**src/rtl/key_scheduler.sv**
```systemverilog
// Keyboard scheduler: time-shares the tone path among held keys and emits
// press/release event records to a downstream FIFO with a current scale tag.
module key_scheduler #(
    parameter int N_KEYS       = 13,
    parameter int DWELL_CYCLES = 50000
) (
    input  logic              clk,
    input  logic              reset,
    input  logic [N_KEYS-1:0] keys,
    input  logic              oct_up,
    input  logic              oct_dn,
    output logic [3:0]        note_idx,
    output logic              note_valid,
    output logic [2:0]        scale,
    output logic              ev_valid,
    input  logic              ev_ready,
    output logic [9:0]        ev_data,
    output logic [7:0]        drop_cnt
);

    localparam int                CW         = (DWELL_CYCLES > 1) ? $clog2(DWELL_CYCLES) : 1;
    localparam logic [CW-1:0]     DWELL_LAST = CW'(DWELL_CYCLES - 1);
    localparam logic [4:0]        TOP_KEY    = 5'(N_KEYS - 1);

    typedef enum logic [1:0] {
        IDLE  = 2'd0,
        SCAN  = 2'd1,
        DWELL = 2'd2
    } state_t;

    state_t            state_r;
    logic [3:0]        last_idx_r;
    logic [CW-1:0]     dwell_cnt_r;
    logic [N_KEYS-1:0] keys_q_r;
    logic [N_KEYS-1:0] pend_p_r;
    logic [N_KEYS-1:0] pend_r_r;

    logic [N_KEYS-1:0] rise_s;
    logic [N_KEYS-1:0] fall_s;
    logic [4:0]        grant_s;
    logic [4:0]        sel_p_s;
    logic [4:0]        sel_r_s;
    logic              load_s;
    logic [N_KEYS-1:0] clr_p_s;
    logic [N_KEYS-1:0] clr_r_s;
    logic [N_KEYS-1:0] merge_p_s;
    logic [N_KEYS-1:0] merge_r_s;
    logic [8:0]        drop_sum_s;
    logic [7:0]        drop_next_s;
    logic [9:0]        ev_word_s;
    logic [2:0]        scale_next_s;

    // Round-robin search: first held key after 'last', wrapping, 'last' itself checked last.
    function automatic logic [4:0] next_key(input logic [N_KEYS-1:0] held, input logic [3:0] last);
        logic [4:0] res;
        logic [4:0] idx;
        res = 5'd0;
        idx = {1'b0, last};
        for (int i = 0; i < N_KEYS; i++) begin
            if (idx == TOP_KEY) idx = 5'd0;
            else                idx = idx + 5'd1;
            if (!res[4] && held[idx[3:0]]) res = {1'b1, idx[3:0]};
            else                           res = res;
        end
        return res;
    endfunction

    // Returns {found, index} of the lowest set bit.
    function automatic logic [4:0] lowest_set(input logic [N_KEYS-1:0] v);
        logic [4:0] res;
        res = 5'd0;
        for (int i = N_KEYS - 1; i >= 0; i--) begin
            if (v[i]) res = {1'b1, 4'(i)};
            else      res = res;
        end
        return res;
    endfunction

    function automatic logic [4:0] popcount(input logic [N_KEYS-1:0] v);
        logic [4:0] n;
        n = 5'd0;
        for (int i = 0; i < N_KEYS; i++) n = n + {4'd0, v[i]};
        return n;
    endfunction

    // Edge detection, emitter selection, merge accounting and scale stepping.
    always_comb begin
        rise_s  = keys & ~keys_q_r;
        fall_s  = ~keys & keys_q_r;
        grant_s = next_key(keys, last_idx_r);
        sel_p_s = lowest_set(pend_p_r);
        sel_r_s = lowest_set(pend_r_r);
        load_s  = !ev_valid && (sel_p_s[4] || sel_r_s[4]);
        clr_p_s = '0;
        clr_r_s = '0;
        if (load_s && sel_p_s[4]) begin
            clr_p_s   = 13'b1 << sel_p_s[3:0];
            ev_word_s = {1'b1, scale, sel_p_s[3:0], 2'b00};
        end else if (load_s) begin
            clr_r_s   = 13'b1 << sel_r_s[3:0];
            ev_word_s = {1'b0, scale, sel_r_s[3:0], 2'b00};
        end else begin
            ev_word_s = ev_data;
        end
        merge_p_s  = rise_s & pend_p_r & ~clr_p_s;
        merge_r_s  = fall_s & pend_r_r & ~clr_r_s;
        drop_sum_s = {1'b0, drop_cnt} + {4'd0, popcount(merge_p_s)} + {4'd0, popcount(merge_r_s)};
        if (drop_sum_s > 9'd255) drop_next_s = 8'd255;
        else                     drop_next_s = drop_sum_s[7:0];
        if (oct_up && !oct_dn && scale < 3'd5)      scale_next_s = scale + 3'd1;
        else if (oct_dn && !oct_up && scale > 3'd1) scale_next_s = scale - 3'd1;
        else                                        scale_next_s = scale;
    end

    // Event path: key sampling, pending flags, drop counter, scale and the output handshake.
    always_ff @(posedge clk) begin
        if (reset) begin
            keys_q_r <= '0;
            pend_p_r <= '0;
            pend_r_r <= '0;
            drop_cnt <= 8'd0;
            scale    <= 3'd1;
            ev_valid <= 1'b0;
            ev_data  <= 10'd0;
        end else begin
            keys_q_r <= keys;
            pend_p_r <= (pend_p_r & ~clr_p_s) | rise_s;
            pend_r_r <= (pend_r_r & ~clr_r_s) | fall_s;
            drop_cnt <= drop_next_s;
            scale    <= scale_next_s;
            ev_data  <= ev_word_s;
            if (ev_valid) begin
                ev_valid <= !ev_ready;
            end else begin
                ev_valid <= load_s;
            end
        end
    end

    // Tone-path scheduler: one SCAN cycle between dwells, note_valid high only in DWELL.
    always_ff @(posedge clk) begin
        if (reset) begin
            state_r     <= IDLE;
            note_idx    <= 4'd0;
            note_valid  <= 1'b0;
            last_idx_r  <= 4'(N_KEYS - 1);
            dwell_cnt_r <= '0;
        end else begin
            case (state_r)
                IDLE: begin
                    note_valid <= 1'b0;
                    if (|keys) state_r <= SCAN;
                    else       state_r <= IDLE;
                end
                SCAN: begin
                    if (grant_s[4]) begin
                        note_idx    <= grant_s[3:0];
                        last_idx_r  <= grant_s[3:0];
                        dwell_cnt_r <= '0;
                        note_valid  <= 1'b1;
                        state_r     <= DWELL;
                    end else begin
                        note_valid  <= 1'b0;
                        state_r     <= IDLE;
                    end
                end
                DWELL: begin
                    if (dwell_cnt_r == DWELL_LAST || !keys[note_idx]) begin
                        note_valid <= 1'b0;
                        state_r    <= SCAN;
                    end else begin
                        dwell_cnt_r <= dwell_cnt_r + {{(CW-1){1'b0}}, 1'b1};
                    end
                end
                default: begin
                    note_valid <= 1'b0;
                    state_r    <= IDLE;
                end
            endcase
        end
    end

endmodule
```
**config.mk**
```make
export PLATFORM = asap7
export DESIGN_NAME = key_scheduler
export DESIGN_NICKNAME = d
export VERILOG_FILES = /design/src/rtl/key_scheduler.sv
export SDC_FILE = /design/constraint.sdc
export NUM_CORES = 1
export LEC_CHECK = 0
export ABC_AREA = 1
export BUFFER_PORTS_ARGS = -buffer_cell BUFx2_ASAP7_75t_R
export CORE_ASPECT_RATIO = 1.1
export CORE_UTILIZATION = 30
export CORNER = TC
export DETAILED_ROUTE_END_ITERATION = 16
export PLACE_DENSITY = 0.54
export SETUP_SLACK_MARGIN = 15.0
export SYNTH_ARGS = -nofsm -noshare
export SYNTH_HDL_FRONTEND = slang
export SYNTH_SLANG_ARGS = --single-unit
```
**constraint.sdc**
```tcl
# times in ps, capacitances in fF
create_clock -name clk -period 1539 [get_ports clk]
set_clock_uncertainty 10 [all_clocks]
set_input_delay 0 -clock clk [delete_from_list [all_inputs] [get_ports clk]]
set_output_delay 0 -clock clk [all_outputs]
set_load 10 [all_outputs]
```
==> results of run 1 <==
## flip-flops by register name (all words and copies together), names as in the netlist
name,count
keys_q_r,13
pend_p_r,13
note_valid,1
last_idx_r,2
dwell_cnt_r,16
state_r,1
pend_r_r,13
ev_valid,1
ev_data,8
scale,3
note_idx,4
drop_cnt,8
## worst reg2reg max path, stage by stage, from the launching register on
cell and delay [ps]:
DFFHQNx1 63, INVx1 16, OR3x1 38, INVx1 19, AND3x1 39, NOR2x1 25, INVx1 27, NAND2x1 33
NOR2x1 23, NAND2x1 17, FAx1 71, FAx1 74, INVx1 19, FAx1 41, INVx1 20, FAx1 42
INVx1 20, FAx1 52, INVx1 20, FAx1 73, FAx1 44, INVx1 24, FAx1 33, AO221x1 40
AND3x1 28, NOR2x1 15, AOI211x1 40, OA21x2 37
## metal layers
metal  vias up  wire length [um]  part of all wire, %
M1        4191                 -                    -
M2        5994              1377                   40
M3         404              1791                   53
M4          30               205                  6.0
M5           0                36                  1.1
M6           0                 0                    0
M7           -                 0                    0
## what timing repair did
| action | 4_1_cts | 5_1_grt |
|---|---|---|
| hold buffers | 11 | 0 |
| gates resized for setup | 0 | 0 |
| setup buffers | 0 | 0 |
| hold endpoints to repair | 12 | 0 |
## placed cells by master (no fill, tap or decap), drive strengths merged, types with 13 or more instances in the layout
cell type  count
DFFHQN        83
OR3           13
XOR2          22
INV          209
AO21         115
OA21          63
FA            20
NOR3          15
BUF           69
OR2           15
NAND2        150
NAND3         29
OAI21         76
NOR2         177
AOI21        111
AND3          40
AND2          63
## worst max path at each step
stage / startpoint / end / slack (ps)
final: pend_p_r[0] / drop_cnt[0] / 527
after global routing: pend_p_r[0] / drop_cnt[1] / 465
after CTS: pend_p_r[0] / drop_cnt[0] / 522
after detailed placement: pend_p_r[3] / drop_cnt[0] / 522
after global placement: pend_p_r[3] / drop_cnt[2] / 540
after floorplan: pend_p_r[3] / drop_cnt[0] / 589
## per-stage QoR
stage,hold WS (ps),utilization [%]
floorplan,6.456,-
global placement,24.39,31.09
detailed placement,23.81,31.09
CTS,0.5506,31.90
global route,2.102,31.90
finish,1.394,31.90
## cell families after synthesis
group / synth area share, %
AOI/OAI and AO/OA: 30.92
xor gates and xnor gates: 3.128
adders and majority gates: 2.949
buffers and inverters: 9.900
DFF: 17.48
other: 0.03160
and+or+nand+nor: 35.59
## where the power goes
part / internal, mW / switching (mW)
logic: 0.227 / 0.447
clock network: 0.0357 / 0.0252
registers: 0.0737 / 0.0108
## layout make-up
cell class	count	area (um2)	area share, %
Clock buffer	13	2.639	1.808
Clock inverter	3	0.2770	0.1898
Inverter	206	9.215	6.314
Multi-Input combinational cell	958	100.5	68.86
Sequential cell	83	24.20	16.59
Tap cell	166	4.841	3.317
Tie cell	2	0.08748	0.05995
Timing Repair Buffer	56	4.184	2.867
==> flow_metrics.tcl, run 1 <==
set metrics [dict create \
    via_per_inst 7.141 \
    vias 10619 \
    ir_drop_mv 1.399 \
    instances_no_fill 1487 \
    cts_sinks 83 \
    n_antenna_cell 0 \
    synth_top_area_share_pct 17.48 \
    synth_area_um2 138.4 \
    io_buffers 42 \
    required_ps 1572 \
    n_fill_cell 2257 \
    io-pin-count 45 \
    fin_ws_ps 526.6 \
    hold_viol_final 0 \
    drt_iter0_drc 181 \
    grt_max_degree 54 \
    gp_congestion 0.5749 \
    place_inst 1460 \
    yosysSeqAreaShare_pct 17.48 \
    drive_above_1_share_pct 20.29 \
    synthTopCellsByArea "DFFHQNx1, NOR2x1, AOI21x1" \
    die_area_um2 551.4 \
    cp-start-kind "flop" \
    setup_viol 0 \
    place_ws_ps 522.1 \
    ys_ff_latch 83 \
    cp.buffers_inverters 8 \
    r2r_start "pend_p_r[0]" \
    min_to "ev_data[4]" \
    num_rows 83 \
    ctsLongestPathBuffers 2 \
    yosys.cell_count.top_type "INVx1" \
    cts_tree "done" \
    grt_pass1_vias 9689 \
    hp-class "primary input to flop" \
    cts_buffers 9 \
    ys_top_cells_by_count "INVx1, NOR2x1, NAND2x1, AO21x1, AOI21x1" \
    yosysTopAreaCell "DFFHQNx1" \
    rsz0062_at_grt "no" \
    drv_cap 0 \
    overflow 0 \
    synth_cells 1304 \
    r2r_slack_ps 527 \
    root_buffer "BUFx8" \
    die_x_um 22.48 \
    r2r_cells 27 \
    gr-usage-m4_pct 0.9194 \
    critPathKind "flop to flop" \
    use_m3_pct 16.24 \
    drc_errors 0 \
    routed_wl_um 3411 \
    start_util_pct 30.26 \
    clock_latency_ps 56 \
    synthDistinctLibCells 40 \
    clk_pin_slew_ps 18 \
    cp.arrival_ps 1045 \
    die_y_um 24.53 \
    cp-end-kind "flop" \
    p_leak_nw 116.6 \
    coreArea_um2 457.4 \
    finalCriticalPeriod_ps 1012 \
    holdPathStages 4 \
    avgSynthCellArea_um2 0.1062 \
    hold_path_startpoint "reset" \
    drt_first_pass_iters 4 \
    design_area_um2 145.9 \
    power_mw 0.8188 \
    cp_max_fo 9 \
    grt-busiest-layer "M2" \
    maxSlewHeadroom_pct 31.99 \
    tns_ps 0 \
    path_delay_family "adder cells" \
    tightest_slew_ps 217.6 \
    async_flop_share_pct 0 \
    grt_pass1_wl_um 5179 \
    ys_warn_count 1 \
    post_drt_wl_per_cell_um 2.294 \
    finalMaxSlewViolations 0 \
    area_growth_pct 5.413 \
    slowest_stage "FAx1" \
    clock.fmax_mhz 987.7 \
    drtAntennaViolNets 0 \
    reg2reg_to "drop_cnt[0]" \
    cts_htree_levels 3 \
    place_area_um2 142.2 \
    cp.depth 27 \
    synth_ff_type "DFFHQNx1" \
    grt_use_total_pct 7.380 \
    layout.nets 1354 \
    use_m2_pct 17.28 \
    p_per_area_nw_per_um2 5611 \
    slowest_delay_ps 73 \
    post-route-period-util_pct 65.78 \
    status "completed" \
    dp_hpwl_um 2625 \
]
Note: power is estimated with default switching activity, not from simulation.
==> inputs of run 2 (changes only) <==
Settings changed: PLACE_DENSITY 0.54 to 0.56.
Clock period 1539 ps to 825 ps, I/O delays scaled along.
==> flow_metrics.tcl, run 2 (synthesis results as in run 1) <==
set metrics [dict create \
    r2r_cells 30 \
    grt_use_total_pct 7.704 \
    drtAntennaViolNets 0 \
    reg2reg_to "drop_cnt[6]" \
    slowest_delay_ps 70 \
    rsz0062_at_grt "yes" \
    n_antenna_cell 0 \
    required_ps 858 \
    post_drt_wl_per_cell_um 2.216 \
    setup_viol 8 \
    overflow 0 \
    vias 11099 \
    n_fill_cell 2293 \
    maxSlewHeadroom_pct 14.23 \
    slowest_stage "FAx1" \
    die_x_um 22.48 \
    gp_congestion 0.5892 \
    grt_max_degree 44 \
    drv_cap 0 \
    start_util_pct 30.26 \
    tns_ps -834.9 \
    die_y_um 24.53 \
    critPathKind "flop to flop" \
    largest_reg_flops 16 \
    coreArea_um2 457.4 \
    finalCriticalPeriod_ps 935.0 \
    clock_latency_ps 57 \
    die_area_um2 551.4 \
    cp_max_fo 4 \
    io-pin-count 45 \
    clock.fmax_mhz 1070 \
    hold_viol_final 0 \
    finalMaxSlewViolations 0 \
    gr-usage-m4_pct 1.088 \
    clk_pin_slew_ps 18 \
    regMostFlops "dwell_cnt_r" \
    grt-busiest-layer "M2" \
    ctsLongestPathBuffers 2 \
    cts_tree "done" \
    ir_drop_mv 3.241 \
    p_per_area_nw_per_um2 10020 \
    final_cell_mix "INVx1, NOR2x1, NAND2x1" \
    r2r_start "pend_p_r[11]" \
    cp-startpoint "pend_p_r[11]" \
    cp-start-kind "flop" \
    num_rows 83 \
    cts_buffers 9 \
    final_common_cell "INVx1" \
    use_m2_pct 18.00 \
    tightest_slew_ps 274.5 \
    grt_pass1_wl_um 5401 \
    io_buffers 42 \
    cp.arrival_ps 968 \
    cts_sinks 83 \
    drt_iter0_drc 218 \
    drc_errors 0 \
    holdPathStages 4 \
    root_buffer "BUFx8" \
    violations "negative setup slack" \
    drt_first_pass_iters 4 \
    area_growth_pct 12.84 \
    grt_pass1_vias 10186 \
    use_m3_pct 16.47 \
    hp-class "primary input to flop" \
    via_per_inst 6.924 \
    place_ws_ps -138.9 \
    routed_wl_um 3552 \
    critPathCapture "drop_cnt[6]" \
    dp_hpwl_um 2743 \
    fin_ws_ps -110.0 \
    p_leak_nw 131.6 \
    post-route-period-util_pct 113.3 \
    layout.nets 1470 \
    drive_above_1_share_pct 27.21 \
    r2r_slack_ps -110 \
    status "complete, but fails checks" \
    cp-end-kind "flop" \
    cts_htree_levels 3 \
]
[run 2: worst max-delay path: cells and delay by family, from the launching register on]
family	cells	cell delay, ps
DFF	1	62
AOI/OAI and AO/OA	3	78
and+or+nand+nor	8	216
buffers and inverters	10	173
adders and majority gates	8	354
xor gates and xnor gates	1	27
[run 2: per-stage QoR]
| stage | area (um2) | hold slack [ps] | cells | util, % | power [mW] |
|---|---|---|---|---|---|
| finish | 156.2 | 1.212 | 1603 | 34.15 | 1.565 |
| global route | 156.2 | 0.5137 | 1603 | 34.15 | 1.628 |
| CTS | 156.0 | 0.3910 | 1601 | 34.11 | 1.562 |
| detailed placement | 149.9 | 24.00 | 1547 | 32.78 | 1.444 |
| global placement | 149.9 | 24.19 | 1547 | 32.78 | 1.438 |
| floorplan | 138.6 | 6.456 | 1305 | - | 1.310 |
[run 2: worst min-delay path by stage]
stage	startpoint	end
floorplan	ev_ready	ev_valid
global placement	ev_ready	ev_valid
detailed placement	ev_ready	ev_valid
CTS	keys[4]	pend_p_r[4]
global route	keys[0]	pend_p_r[0]
finish	keys[0]	pend_p_r[0]
[run 2: layout make-up]
class / instances / area (um2) / area share, %
Multi-Input combinational cell: 958 / 100.6 / 64.37
Tie cell: 2 / 0.08748 / 0.05600
Clock buffer: 12 / 2.566 / 1.643
Clock inverter: 4 / 0.6124 / 0.3920
Timing Repair Buffer: 172 / 14.06 / 8.998
Tap cell: 166 / 4.841 / 3.099
Inverter: 206 / 9.273 / 5.936
Sequential cell: 83 / 24.22 / 15.50
[run 2: power by group]
| group | internal (mW) | switching, mW |
|---|---|---|
| sequential | 0.138 | 0.0163 |
| clock | 0.0665 | 0.0484 |
| combinational | 0.450 | 0.846 |
[run 2: repair_timing]
action	in CTS	in global routing
gates resized for setup	1	1
setup endpoints to repair	8	12
endpoints found under the hold margin	25	0
hold buffers	34	0
setup buffers	4	2
pin swaps	13	7
[run 2: layer usage]
layer	up-vias	routed length, um
M2	6124	1401
M6	0	0
M3	495	1811
M4	57	270
M5	0	68
M7	-	0
M1	4423	-
==> inputs of run 3 (changes only) <==
Settings changed: CORE_MARGIN from default to 1, SETUP_SLACK_MARGIN 15.0 to default.
==> flow_metrics.tcl, run 3 (synthesis results as in run 1) <==
set metrics [dict create \
    status "complete, but fails checks" \
    violations "negative setup slack" \
    fin_ws_ps -109.8 \
    die_y_um 24.53 \
    via_per_inst 6.931 \
    post-route-period-util_pct 113.3 \
    cp-start-kind "flop" \
    rsz0062_at_grt "yes" \
    r2r_cells 30 \
    p_leak_nw 131.6 \
    root_buffer "BUFx8" \
    cp-end-kind "flop" \
    clock_latency_ps 57 \
    required_ps 858 \
    maxSlewHeadroom_pct 14.21 \
    drc_errors 0 \
    die_area_um2 551.4 \
    drtAntennaViolNets 0 \
    slowest_delay_ps 70 \
    io_buffers 42 \
    die_x_um 22.48 \
    cts_buffers 9 \
    finalMaxSlewViolations 0 \
    gp_congestion 0.5892 \
    place_area_um2 149.9 \
    grt_pass1_vias 10186 \
    layout.nets 1470 \
    final_common_cell "INVx1" \
    grt_pass1_wl_um 5401 \
    utilization_pct 34.15 \
    n_antenna_cell 0 \
    coreArea_um2 457.4 \
    start_util_pct 30.26 \
    routed_wl_um 3551 \
    grt_use_total_pct 7.704 \
    post_drt_wl_per_cell_um 2.215 \
    cts_tree "done" \
    holdPathStages 4 \
    drt_first_pass_iters 4 \
    cp.arrival_ps 968 \
    hp-class "primary input to flop" \
    clk_pin_slew_ps 18 \
    drt_iter0_drc 218 \
    p_per_area_nw_per_um2 10020 \
    fin_hold_ws_ps 1.202 \
    place_ws_ps -138.9 \
    power_frac_clock_pct 7.3 \
    num_rows 83 \
    finalCriticalPeriod_ps 934.8 \
    final_cell_mix "INVx1, NOR2x1, NAND2x1" \
    overflow 0 \
    n_fill_cell 2294 \
    cp_max_fo 4 \
    setup_viol 8 \
    cts_sinks 83 \
    largest_reg_flops 16 \
    switching_share_pct 58.17 \
    tightest_slew_ps 274.5 \
    drv_cap 0 \
    area_growth_pct 12.83 \
    cts_htree_levels 3 \
    p_sw_mw 0.9101 \
    design_area_um2 156.2 \
    vias 11110 \
    drive_above_1_share_pct 27.14 \
    seqPwrFrac_pct 9.8 \
    critPathKind "flop to flop" \
    clock.fmax_mhz 1070 \
    p_int_mw 0.6543 \
    io-pin-count 45 \
    ir_drop_mv 3.237 \
    ctsLongestPathBuffers 2 \
    hold_viol_final 0 \
    slowest_stage "FAx1" \
    r2r_slack_ps -110 \
    p_comb_share_pct 82.8 \
    regMostFlops "dwell_cnt_r" \
    dp_hpwl_um 2743 \
    grt_max_degree 44 \
    power_mw 1.565 \
]
## run 3: cell count changes in the layout (fill, tap and decap cells not counted)
cell / previous run / this run
DFFHQNx1: 82 / 83
DFFHQNx2: 1 / 0
## run 3: path summary, 6_finish.rpt
kind / startpoint / end
min reg2reg: dwell_cnt_r[2] / dwell_cnt_r[2]
min: keys[0] / pend_p_r[0]
max: pend_p_r[11] / drop_cnt[6]
max reg2reg: pend_p_r[11] / drop_cnt[6]
## run 3: repair_timing
action                                  CTS  global route
hold buffers                             34             0
hold endpoints to repair                 25             0
endpoints found under the setup margin    8             8
setup buffers                             4             2
gates resized for setup                   1             0
pin swaps                                13             7
## run 3: worst max-delay path, delay by kind of cell (launching register included)
family | cells | cell delay, ps
AOI/OAI and AO/OA | 3 | 78
xor gates and xnor gates | 1 | 27
adders and majority gates | 8 | 354
buffers and inverters | 10 | 173
DFF | 1 | 62
and+or+nand+nor | 8 | 216
## run 3: power by group through the flow
| stage | sequential, mW | clock [mW] | combinational (mW) |
|---|---|---|---|
| after floorplan | 0.150 | 0 | 1.16 |
| after global placement | 0.158 | 0 | 1.28 |
| after detailed placement | 0.158 | 0 | 1.29 |
| after CTS | 0.154 | 0.117 | 1.29 |
| after global routing | 0.154 | 0.120 | 1.35 |
| final | 0.154 | 0.115 | 1.30 |
## run 3: area by class of cell
| type | count | area (um2) | share of cell area [%] |
|---|---|---|---|
| repair buffers | 172 | 14.06 | 8.998 |
| multi-input cells | 958 | 100.6 | 64.38 |
| inverters | 206 | 9.273 | 5.937 |
| tie cells | 2 | 0.08748 | 0.05601 |
| clock buffers | 12 | 2.566 | 1.643 |
| well taps | 166 | 4.841 | 3.099 |
| clock inverters | 4 | 0.6124 | 0.3920 |
| flip-flops and latches | 83 | 24.20 | 15.50 |
## run 3: routing by layer
metal | global-route usage, % | up-vias | routed length (um)
M2 | 18.00 | 6111 | 1398
M6 | 0 | 2 | 0
M3 | 16.47 | 509 | 1812
M4 | 1.088 | 63 | 273
M5 | 1.523 | 2 | 67
M1 | - | 4423 | -
M7 | 0 | - | 0
## run 3: metrics by stage
| stage | instances | setup TNS [ps] |
|---|---|---|
| after detailed placement | 1547 | -1056 |
| final | 1603 | -833.1 |
| after global routing | 1603 | -1205 |
| after global placement | 1547 | -893.5 |
| after floorplan | 1305 | -669.0 |
| after CTS | 1601 | -909.6 |
